<file path="src/rtl/mc_pkg.sv">
// rtl/mc_pkg.sv - state, opcode and select encodings for the multicycle controller
// ADDIEX/ADDIWB exist only when MC_CTRL_ADDI_EN is defined.
package mc_pkg;

   typedef enum logic [3:0] {
      S_FETCH  = 4'd0,
      S_DECODE = 4'd1,
      S_MEMADR = 4'd2,
      S_MEMRD  = 4'd3,
      S_MEMWB  = 4'd4,
      S_MEMWR  = 4'd5,
      S_REXEC  = 4'd6,
      S_RWB    = 4'd7,
      S_BEQEX  = 4'd8,
      S_JEX    = 4'd9,
`ifdef MC_CTRL_ADDI_EN
      S_ADDIEX = 4'd10,
      S_ADDIWB = 4'd11,
`endif
      S_ABORT  = 4'd12
   } state_e;

   localparam logic [5:0] OP_RTYPE = 6'b000000;
   localparam logic [5:0] OP_LW    = 6'b100011;
   localparam logic [5:0] OP_SW    = 6'b101011;
   localparam logic [5:0] OP_BEQ   = 6'b000100;
   localparam logic [5:0] OP_J     = 6'b000010;
   localparam logic [5:0] OP_ADDI  = 6'b001000;

   localparam logic [1:0] ALU_ADD   = 2'b00;
   localparam logic [1:0] ALU_SUB   = 2'b01;
   localparam logic [1:0] ALU_FUNCT = 2'b10;

   localparam logic [1:0] PC_ALU    = 2'b00;
   localparam logic [1:0] PC_ALUOUT = 2'b01;
   localparam logic [1:0] PC_JUMP   = 2'b10;

   localparam logic [1:0] SRCB_REG   = 2'b00;
   localparam logic [1:0] SRCB_FOUR  = 2'b01;
   localparam logic [1:0] SRCB_IMM   = 2'b10;
   localparam logic [1:0] SRCB_IMMSH = 2'b11;

   // States that sit on the memory handshake and are subject to the timeout.
   function automatic logic is_wait_state(input state_e s);
      return (s == S_FETCH) || (s == S_MEMRD) || (s == S_MEMWR);
   endfunction

endpackage

</file>
<file path="src/rtl/mc_wait_timer.sv">
// rtl/mc_wait_timer.sv - memory wait counter with timeout compare
module mc_wait_timer #(
   parameter int unsigned MEM_TIMEOUT = 15
) (
   input  logic clk,
   input  logic rst_n,
   input  logic clear,
   input  logic inc,
   output logic expired
);

   localparam logic [7:0] LAST = 8'(MEM_TIMEOUT - 1);

   logic [7:0] count_q, count_d;

   always_comb begin
      count_d = count_q;
      if (clear)
         count_d = '0;
      else if (inc)
         count_d = count_q + 8'd1;
   end

   always_ff @(posedge clk or negedge rst_n) begin
      if (!rst_n)
         count_q <= '0;
      else
         count_q <= count_d;
   end

   // Fires on the MEM_TIMEOUT-th consecutive not-ready cycle; a ready in that cycle wins.
   assign expired = inc && (count_q == LAST);

endmodule

</file>
<file path="src/rtl/mc_ctrl.sv">
// rtl/mc_ctrl.sv - multicycle MIPS control FSM with memory wait timeout
// Define MC_CTRL_ADDI_EN to add the addi path (ADDIEX/ADDIWB).
module mc_ctrl
   import mc_pkg::*;
#(
   parameter int unsigned MEM_TIMEOUT = 15
) (
   input  logic       clk,
   input  logic       rst_n,
   input  logic [5:0] op,
   input  logic       mem_ready,
   output logic       pc_write,
   output logic       iord,
   output logic       mem_read,
   output logic       mem_write,
   output logic       ir_write,
   output logic       branch,
   output logic       reg_write,
   output logic       reg_dst,
   output logic       mem_to_reg,
   output logic       alu_src_a,
   output logic [1:0] alu_src_b,
   output logic [1:0] alu_op,
   output logic [1:0] pc_src,
   output logic       bus_err,
   output logic [3:0] state
);

   state_e state_q, state_d;
   logic   bus_err_q;
   logic   expired;

   mc_wait_timer #(.MEM_TIMEOUT(MEM_TIMEOUT)) u_timer (
      .clk     (clk),
      .rst_n   (rst_n),
      .clear   (state_d != state_q),
      .inc     (is_wait_state(state_q) && !mem_ready),
      .expired (expired)
   );

   always_ff @(posedge clk or negedge rst_n) begin
      if (!rst_n) begin
         state_q   <= S_FETCH;
         bus_err_q <= 1'b0;
      end else begin
         state_q <= state_d;
         if (state_d == S_ABORT)
            bus_err_q <= 1'b1;
      end
   end

   always_comb begin
      state_d    = state_q;
      pc_write   = 1'b0;
      iord       = 1'b0;
      mem_read   = 1'b0;
      mem_write  = 1'b0;
      ir_write   = 1'b0;
      branch     = 1'b0;
      reg_write  = 1'b0;
      reg_dst    = 1'b0;
      mem_to_reg = 1'b0;
      alu_src_a  = 1'b0;
      alu_src_b  = SRCB_REG;
      alu_op     = ALU_ADD;
      pc_src     = PC_ALU;
      case (state_q)
         S_FETCH: begin
            mem_read  = 1'b1;
            alu_src_b = SRCB_FOUR;
            // Gated by rst_n so a held reset never leaks a strobe through mem_ready.
            if (mem_ready) begin
               ir_write = rst_n;
               pc_write = rst_n;
               state_d  = S_DECODE;
            end else if (expired) begin
               state_d = S_ABORT;
            end
         end
         S_DECODE: begin
            alu_src_b = SRCB_IMMSH;
            case (op)
               OP_LW, OP_SW: state_d = S_MEMADR;
               OP_RTYPE:     state_d = S_REXEC;
               OP_BEQ:       state_d = S_BEQEX;
               OP_J:         state_d = S_JEX;
`ifdef MC_CTRL_ADDI_EN
               OP_ADDI:      state_d = S_ADDIEX;
`else
               OP_ADDI:      state_d = S_FETCH;
`endif
               default:      state_d = S_FETCH;
            endcase
         end
         S_MEMADR: begin
            alu_src_a = 1'b1;
            alu_src_b = SRCB_IMM;
            state_d   = (op == OP_LW) ? S_MEMRD : S_MEMWR;
         end
         S_MEMRD: begin
            mem_read = 1'b1;
            iord     = 1'b1;
            if (mem_ready)    state_d = S_MEMWB;
            else if (expired) state_d = S_ABORT;
         end
         S_MEMWB: begin
            reg_write  = 1'b1;
            mem_to_reg = 1'b1;
            state_d    = S_FETCH;
         end
         S_MEMWR: begin
            mem_write = 1'b1;
            iord      = 1'b1;
            if (mem_ready)    state_d = S_FETCH;
            else if (expired) state_d = S_ABORT;
         end
         S_REXEC: begin
            alu_src_a = 1'b1;
            alu_op    = ALU_FUNCT;
            state_d   = S_RWB;
         end
         S_RWB: begin
            reg_write = 1'b1;
            reg_dst   = 1'b1;
            state_d   = S_FETCH;
         end
         S_BEQEX: begin
            branch    = 1'b1;
            alu_src_a = 1'b1;
            alu_op    = ALU_SUB;
            pc_src    = PC_ALUOUT;
            state_d   = S_FETCH;
         end
         S_JEX: begin
            pc_write = 1'b1;
            pc_src   = PC_JUMP;
            state_d  = S_FETCH;
         end
`ifdef MC_CTRL_ADDI_EN
         S_ADDIEX: begin
            alu_src_a = 1'b1;
            alu_src_b = SRCB_IMM;
            state_d   = S_ADDIWB;
         end
         S_ADDIWB: begin
            reg_write = 1'b1;
            state_d   = S_FETCH;
         end
`endif
         default: state_d = S_FETCH;
      endcase
   end

   assign bus_err = bus_err_q;
   assign state   = state_q;

endmodule
</file>
<file path="config.mk">
export PLATFORM = asap7
export DESIGN_NAME = mc_ctrl
export DESIGN_NICKNAME = d
export VERILOG_FILES = /design/src/rtl/mc_pkg.sv /design/src/rtl/mc_wait_timer.sv /design/src/rtl/mc_ctrl.sv
export SDC_FILE = /design/constraint.sdc
export NUM_CORES = 1
export LEC_CHECK = 0
export BUFFER_PORTS_ARGS = -buffer_cell BUFx4_ASAP7_75t_R
export CAP_MARGIN = 40
export CELL_PAD_IN_SITES_DETAIL_PLACEMENT = 1
export CELL_PAD_IN_SITES_GLOBAL_PLACEMENT = 1
export CORE_UTILIZATION = 45
export CORNER = BC
export CTS_BUF_LIST = BUFx4_ASAP7_75t_R
export DETAILED_ROUTE_END_ITERATION = 10
export PLACE_DENSITY = 0.89
export SLEW_MARGIN = 10
export SYNTH_ARGS = -nofsm -noshare
export SYNTH_HDL_FRONTEND = slang
export SYNTH_HIERARCHICAL = 1
export SYNTH_MINIMUM_KEEP_SIZE = 0
export SYNTH_SLANG_ARGS = --single-unit
</file>
<file path="constraint.sdc">
# times in ps, capacitances in fF
create_clock -name clk -period 640 [get_ports clk]
set_clock_uncertainty 20 [all_clocks]
set_input_delay 32 -clock clk [delete_from_list [all_inputs] [get_ports clk]]
set_output_delay 32 -clock clk [all_outputs]
set_load 1 [all_outputs]
</file>
# == Yosys cells after proc, flatten, opt, wreduce, memory -nomap -nowiden ==
# Cells that the tools add are included.
# op_classes
addsub,1
mul,0
div,0
order_cmp,0
n_eq_ne,16
shift,0
n_mux,23
bitwise,0
reduce_logical,13
# ops
op,n
$pmux W4 S6,1
$eq A4 B3 Y1 const B,4
$mux W4,4
$mux W8,2
$pmux W4 S4,1
$eq A4 B4 Y1 const B,3
$eq A6 B6 Y1 const B,2
$mux W1,10
$add A8 B1 Y8 const B,1
$eq A4 B2 Y1 const B,2
$eq A8 B4 Y1 const B,1
$pmux W2 S2,2
$reduce_or A2 Y1,4
$eq A6 B2 Y1 const B,1
$eq A6 B3 Y1 const B,1
$logic_not A6 Y1,1
$pmux W2 S3,1
$eq A4 B1 Y1 const B,1
$logic_not A4 Y1,1
$ne A4 B4 Y1,1
$mux W3,1
$reduce_or A3 Y1,1
$logic_and A1 B1 Y1,2
$logic_or A1 B1 Y1,2
other kinds (3),3
# word_totals
reg_bits,13
latchBits,0
ram_bits,0
romBits,0
inputBits,9
output_inout_bits,21
word_cells,56
mem_count,0

# == Depth between registers and ports, before layout ==
# Gate-level depths: netlist of run 1.
# depth
depth_word,10
mapped_depth,14
depth_no_buf,13

# == Cells and area by module ==
# The synthesis of run 1 kept the hierarchy.
# modules_own_cells
module,n_inst,cells_each,area_each_um2,seq_area_each_um2
mc_ctrl,1,81,8.923,1.895
mc_wait_timer,1,39,6.007,3.033

# == Worst setup path after synthesis of run 1 ==
# No wires, ideal clock.
# synth_timing
path_kind,reg2reg
startpoint,"register state_q[1], in the netlist state[1]"
endpoint,register u_timer.count_q[7]
setup_time_ps,14.7
arrival_time_ps,317.9
required_time_ps,605.3
path_slack_ps,287.4
path_stages_with_launch,15
n_path_buf,1
period_less_slack_ps,352.6
cell_sequence,DFFASRHQNx1 BUFx4f XOR2x2 AO21x1 AND2x2 AND4x1 AND4x1 NOR2x1 AOI22x1 OA21x2 OR4x1 NOR2x1 OR5x1 XOR2x2 AND2x2
# synth_between
elab_chain_len,10
elab_cells_between_ends,18
classes_between,6 x eq/ne; 6 x mux; 6 x reduce/logical
# synth_lines
element,line,source
from (decl),mc_ctrl.sv:29,"state_e state_q, state_d;"
from (signal assigned),mc_ctrl.sv:46,state_q <= state_d;
$eq A4 B2 Y1 / $logic_not A4 Y1 (equally long branches),mc_pkg.sv:45,return (s == S_FETCH) || (s == S_MEMRD) || (s == S_MEMWR);
$logic_or A1 B1 Y1,mc_pkg.sv:45,
$logic_or A1 B1 Y1 *,mc_pkg.sv:45,
$logic_and A1 B1 Y1 *,mc_ctrl.sv:37,".inc (is_wait_state(state_q) && !mem_ready),"
$logic_and A1 B1 Y1 *,mc_wait_timer.sv:32,assign expired = inc && (count_q == LAST);
named net expired,mc_ctrl.sv:31,logic expired;
$mux W4 *,"mc_ctrl.sv:76, mc_ctrl.sv:104, mc_ctrl.sv:115",
$mux W4 (on tied branches),"mc_ctrl.sv:114, mc_ctrl.sv:72, mc_ctrl.sv:103",
$pmux W4 S6 *,mc_ctrl.sv:67,case (state_q)
$ne A4 B4 Y1 *,mc_ctrl.sv:36,".clear (state_d != state_q),"
$mux W8 / $reduce_bool A2 Y1 (equally long branches),--,
to (signal assigned),mc_wait_timer.sv:28,count_q <= count_d;
to (decl),mc_wait_timer.sv:14,"logic [7:0] count_q, count_d;"
# Mark *: on every way through the listed nets, which the timed path passes. The rest lies on a longest branch.
# A chain may end at the register's enable or synchronous reset.

# == Worst setup path after layout of run 1 ==
# Same ends and word-level chain as after synthesis.

==> metrics.md, run 1 <==
| Metric | Value |
|---|---|
| Core ar. | 32.5 sq um |
| CTS Buffer Depth | 2 |
| Cells after Synth | 120 |
| Clock Latency Late Sink | 37 ps |
| Final hold viol count | 0 |
| Global-route usage over all layers | 7.68% |
| Critical path class | reg -> reg |
| Crit-path leading delay family | simple AND/OR/NAND/NOR gates |
| Die footprint | 60.2 sq um |
| Synth cell types | 31 |
| Pre-CTS setup slack | 261 ps |
| Cell Count, Final, Fillers Out | 201 |
| Area growth syn-to-layout | 30.4% |
| Post-Syn Area | 14.9 sq um |
| Final core occ | 60.0% |
| Worst hold slack | 6.60 ps |
| HP Class | in -> async |
| Power per Cell Area | 5130 nW/um^2 |
| Tmin final | 385 ps |
| Die X | 7.76 um |
| R2R Setup Slk | 255 ps |
| Synth area leader | DFFASRHQNx1 |
| Synthesized flop and latch total | 13 |
| Peak supply drop | 2.31 mV |
| Share of layout cells above drive strength 1 | 40.9% |
| Initial Util | 46.0% |
| Fillers | 262 |
| Register area | 4.93 sq um |
| Tcrit/Tclk final | 60.2% |
| Fmax | 2590 MHz |
| Wire length per cell | 1.78 um |
| I/O pin total | 30 |
| Vias | 1252 |
| Net total in the final layout | 169 |
| Top-area cell type share of the netlist area | 33.0% |
| Syn avg cell area | 0.124 sq um |
| Total negative setup slack | 0 ps |
| Worst-Margin Slew | 70.5 ps |
| Final setup vio count | 0 |
| Async S/R FF share, synth | 100% |
| CTS tree | built |
| Root buf cell | BUFx4 |
| Chip height | 7.76 um |
| Drt drc | 0 |
| Post-route ant nets | 0 |
| Critical Path Max Stage Delay | 66 ps |
| Worst-path fanout max | 10 |
| Area of the multi-input gates | 8.49 sq um |
| Drt initial violations | 21 |
| Routed length on M2 | 129 um |
| Largest net degree at the start of global routing | 14 |
| First-pass GRT wire length | 571 um |
| # clock sinks | 13 |
| Outcome | completed |
| CP cell instances | XOR2x2 -> AO21x1 -> AND2x2 -> AND4x1 -> AND4x1 -> NOR2x1 -> AOI22x1 -> OA21x2 -> OR4x1 -> NOR2x1 -> OR5x1 -> XOR2x2 -> AND2x2 |
| Cell area after layout | 19.5 sq um |
| Max-cap violation count | 0 |
| Most used DFF post-synth | DFFASRHQNx1 |
| IO buf count | 29 |
| Main area contributors after synthesis | DFFASRHQNx1 33%, AND2x2 8.8%, AND3x1 6.4% |
| M3 WL | 181 um |
| WL final | 358 um |
| Reg clk slew, reported paths | 14 ps |
| Worst setup SP type | flip-flop |
| RSZ-0062 raised after global routing | false |
| Max Slew Vio Count | 0 |
| # diodes | 0 |
| Critical Path RT | 643 ps |
| HPWL after DPL | 278 um |
| DRT Pass-1 Iters | 2 |
| Overall power | 0.0999 mW |
| Postcts setup bufs | 0 |
| M4 Wirelength | 27 um |
| Post-Place Cells | 195 |
| Max_slew headroom | 78.0% |
| Synth cell count leaders | 15 x AND2x2, 15 x INVx1, 13 x DFFASRHQNx1 |
| GR Overflow Total | 0 |
| Static Leakage | 11.2 nW |
| Row cnt | 21 |
| Drt via density | 6.23 |
| H-tree depth | 1 |
| Critical path buffer and inverter count | 0 |
| Post-placement cell area | 18.9 sq um |
| Ys Warns | 33 |
| Placer congestion estimate | 0.491 |
| Critical Path Slowest Stage Cell | DFFASRHQNx1 |
| Uppermost layer routed | M5 |
| Worst setup EP type | flip-flop |
| CTS Buf Count | 3 |
| Vias in the first global route | 1216 |
| Crit path arrival time | 388 ps |
| Post-synthesis sequential area ratio | 33.0% |
| Fin worst setup slack | 255 ps |
sequential cells by signal (all words and copies together), names as in the netlist:
| name | flops |
|---|---|
| u_timer/count_q | 8 |
| state | 4 |
| bus_err | 1 |
report_power, final:
part / switching [mW] / internal (mW) / total, mW
logic: 0.0218 / 0.0263 / 0.0482
registers: 0.00548 / 0.0214 / 0.0269
clock network: 0.0101 / 0.0149 / 0.0249
final timing paths:
path	from	end	cells past startpoint
max in group asynchronous	rst_n	u_timer/count_q[6]$_DFFE_PN0P_	3
hold reg to reg	bus_err$_DFFE_PN0P_	bus_err$_DFFE_PN0P_	2
min in group clk	mem_ready	state[0]$_DFF_PN0_	3
hold / removal	rst_n	state[3]$_DFF_PN0_	3
setup / recovery	state[1]$_DFF_PN0_	u_timer/count_q[7]$_DFFE_PN0P_	13
setup reg to reg	state[1]$_DFF_PN0_	u_timer/count_q[7]$_DFFE_PN0P_	13
area by class of cell:
class                      instances  area share [%]
inverter                          16            3.82
clock buffer                       4            2.10
sequential                        13            25.3
multi-input combinational         82            43.6
tie                               13            2.92
tap                               42            6.29
timing repair buffer              31            16.0
worst reg2reg max path: cells and delay by family, from the launching register on:
kind,cells,stage delay [ps]
flops,1,66
simple gates,8,175
compound gates,3,48
xor+xnor,2,62
layout by cell type, fill, tap and decap left out, types with 2 or more instances in the layout:
cell and count:
AND2x2 15, AND3x1 11, AND4x1 5, AND5x1 2, AO21x1 9, AO221x1 2, BUFx2 2, BUFx4 33
DFFASRHQNx1 13, INVx1 15, NAND2x1 5, NOR2x1 5, OA211x2 3, OA21x2 3, OAI21x1 3, OR3x1 2
OR4x1 3, OR4x2 2, TIEHIx1 13, XNOR2x2 2, XOR2x2 3
what timing repair did:
action	4_1_cts	5_1_grt
gates resized for setup	0	0
hold buffers	2	0
hold endpoints to repair	13	0
endpoints found under the setup margin	0	0
metal layers:
metal,vias to the layer above,GRT usage (%)
M1,478,-
M2,670,15.6
M3,81,16.3
M4,23,1.82
M5,0,3.78
M6,0,0
M7,-,0
cell families after synthesis:
kind of cell,count (synthesis),synth area share (%)
flops,13,33.0
compound gates,24,17.8
xor+xnor,5,5.37
simple gates,53,33.7
other cells,2,0.586
buf+inv,23,9.57
(Power assumes the default switching activity.)
==> run 2, diff against run 1 <==
CORE_UTILIZATION = 42   (was 45)
PLACE_DENSITY = 0.84   (was 0.89)
clock period = 391 ps   (was 640 ps; I/O delays follow)
==> run 2 against run 1 <==
  * Register-to-register slack got worse by 230 ps
  * Flip-flop and latch count unchanged
  * Global-route usage decreased by 0.84 points
  * Power is 66% higher
  * Cell count is 3.5% higher
  * First-iteration DRC count increased by 29%
  * Largest cell class unchanged
  * Cell area increased by 2.9%
  * Critical path type unchanged
  * Maximum frequency is 6.6% higher
==> metrics.md, run 2 (synthesized netlist as in run 1, its figures left out) <==
| Metric | Value |
|---|---|
| Global-route usage over all layers | 6.84% |
| Initial Util | 44.7% |
| Share of layout cells above drive strength 1 | 43.4% |
| Fillers | 282 |
| Most frequent cells in the layout | 33 x BUFx4, 15 x INVx1, 15 x AND2x2, 13 x DFFASRHQNx1, 13 x TIEHIx1 |
| CTS Buf Count | 3 |
| Worst setup EP type | flip-flop |
| Critical Path RT | 395 ps |
| HPWL after DPL | 275 um |
| Cell area after layout | 20.0 sq um |
| Static Leakage | 11.8 nW |
| DRT Pass-1 Iters | 2 |
| GR Util M4 | 2.87% |
| Drt drc | 0 |
| Root buf cell | BUFx4 |
| Reg clk slew, reported paths | 13 ps |
| M3 usage | 13.3% |
| Outcome | completed |
| Peak supply drop | 4.96 mV |
| Largest net degree at the start of global routing | 14 |
| Wire length per cell | 1.60 um |
| Reg-to-Reg Start | state[2]$_DFF_PN0_ |
| Worst-path fanout max | 4 |
| Crit path arrival time | 366 ps |
| Largest register FFs | 8 |
| # clock sinks | 13 |
| RSZ-0062 raised after global routing | false |
| Max Slew Vio Count | 0 |
| # diodes | 0 |
| Critical Path Slowest Stage Cell | DFFASRHQNx1 |
| Post-route ant nets | 0 |
| CP cell instances | XOR2x2 -> AO21x1 -> AND2x2 -> AND4x1 -> AND4x1 -> NOR2x1 -> AOI22x1 -> OA21x2 -> OR4x1 -> NOR2x1 -> OR5x1 -> XOR2x2 -> AND2x2 |
| Clock Latency Late Sink | 36 ps |
| Chip height | 7.96 um |
| First-pass GRT wire length | 542 um |
| Post-placement cell area | 19.3 sq um |
| CTS tree | built |
| Final hold viol count | 0 |
| Final setup vio count | 0 |
| Die footprint | 63.4 sq um |
| GR peak layer | M2 |
| Row cnt | 21 |
| Reg2Reg Depth | 13 |
| WL final | 333 um |
| Grt M2 use | 15.5% |
| HP Start | op[5] |
| Area of the multi-input gates | 8.49 sq um |
| H-tree depth | 1 |
| Critical Path Max Stage Delay | 52 ps |
| Vias | 1222 |
| Critical path class | reg -> reg |
| Worst setup SP type | flip-flop |
| Vias in the first global route | 1164 |
| Net total in the final layout | 176 |
| Max-cap violation count | 0 |
| IO buf count | 29 |
| Worst-Margin Slew | 45.7 ps |
| Placer congestion estimate | 0.482 |
| Tmin final | 362 ps |
| Max_slew headroom | 85.7% |
| Register area | 4.93 sq um |
| Most common cell after layout, fill and taps aside | BUFx4 |
| Top reg by flops | u_timer/count_q |
| I/O pin total | 30 |
| Area growth syn-to-layout | 34.2% |
| Critical path startpoint | state[2]$_DFF_PN0_ |
| Power per Cell Area | 8270 nW/um^2 |
| HP Class | in -> reg |
| Total negative setup slack | 0 ps |
| Core ar. | 33.4 sq um |
| GR Overflow Total | 0 |
| Tcrit/Tclk final | 92.5% |
| Overall power | 0.166 mW |
| Fmax | 2770 MHz |
| Drt via density | 5.88 |
| R2R Setup Slk | 29 ps |
| Postcts setup bufs | 0 |
| Drt initial violations | 27 |
| Worst hold stages | 3 |
| # resized after CTS | 0 |
| Die X | 7.96 um |
| CTS Buffer Depth | 2 |
run 2: cell count changes in the layout (fill, tap and decap cells not counted):
cell,delta
BUFx3,+4
BUFx2,+3
run 2: stage by stage:
step	hold WS, ps	setup WS [ps]	instances	util, %
final	0.950	29.4	208	60.0
after global routing	2.58	23.7	208	60.0
after CTS	0.596	30.9	208	60.0
after detailed placement	9.37	32.7	199	57.7
after global placement	9.41	37.2	199	57.7
after floorplan	-17.4	38.4	131	-
run 2: final timing paths:
| path | endpoint |
|---|---|
| max in group asynchronous | state[1]$_DFF_PN0_ |
| min in group asynchronous | u_timer/count_q[2]$_DFFE_PN0P_ |
| hold reg to reg | bus_err$_DFFE_PN0P_ |
| setup reg to reg | u_timer/count_q[7]$_DFFE_PN0P_ |
| hold / removal | state[3]$_DFF_PN0_ |
| setup / recovery | u_timer/count_q[7]$_DFFE_PN0P_ |
run 2: timing repair:
item | 4_1_cts | 5_1_grt
setup endpoints to repair | 0 | 0
hold endpoints to repair | 15 | 0
hold buffers | 5 | 0
run 2: per-layer routing:
layer	routed length, um	vias to the layer above	share of wire (%)
M3	157	53	47
M7	0	-	0
M6	0	0	0
M1	-	492	-
M2	135	663	41
M4	29	14	8.7
M5	10	0	3.0
run 2: critical path: cells and delay by family, from the launching register on:
family / cells / cell delay, ps
flip-flops: 1 / 52
AND/OR/NAND/NOR: 8 / 173
XOR/XNOR: 2 / 55
AO/OA/AOI/OAI: 3 / 48
run 2: layout make-up:
cell class                      count  area share (%)
Clock buffer                        4            2.04
Inverter                           16            3.71
Multi-Input combinational cell     82            42.4
Sequential cell                    13            24.6
Tap cell                           42            6.11
Tie cell                           13            2.84
Timing Repair Buffer               38            18.3
run 2: where the power goes:
group	total, mW	switching, mW	internal (mW)
clock	0.0399	0.0156	0.0243
sequential	0.0410	0.00605	0.0350
combinational	0.0848	0.0392	0.0457
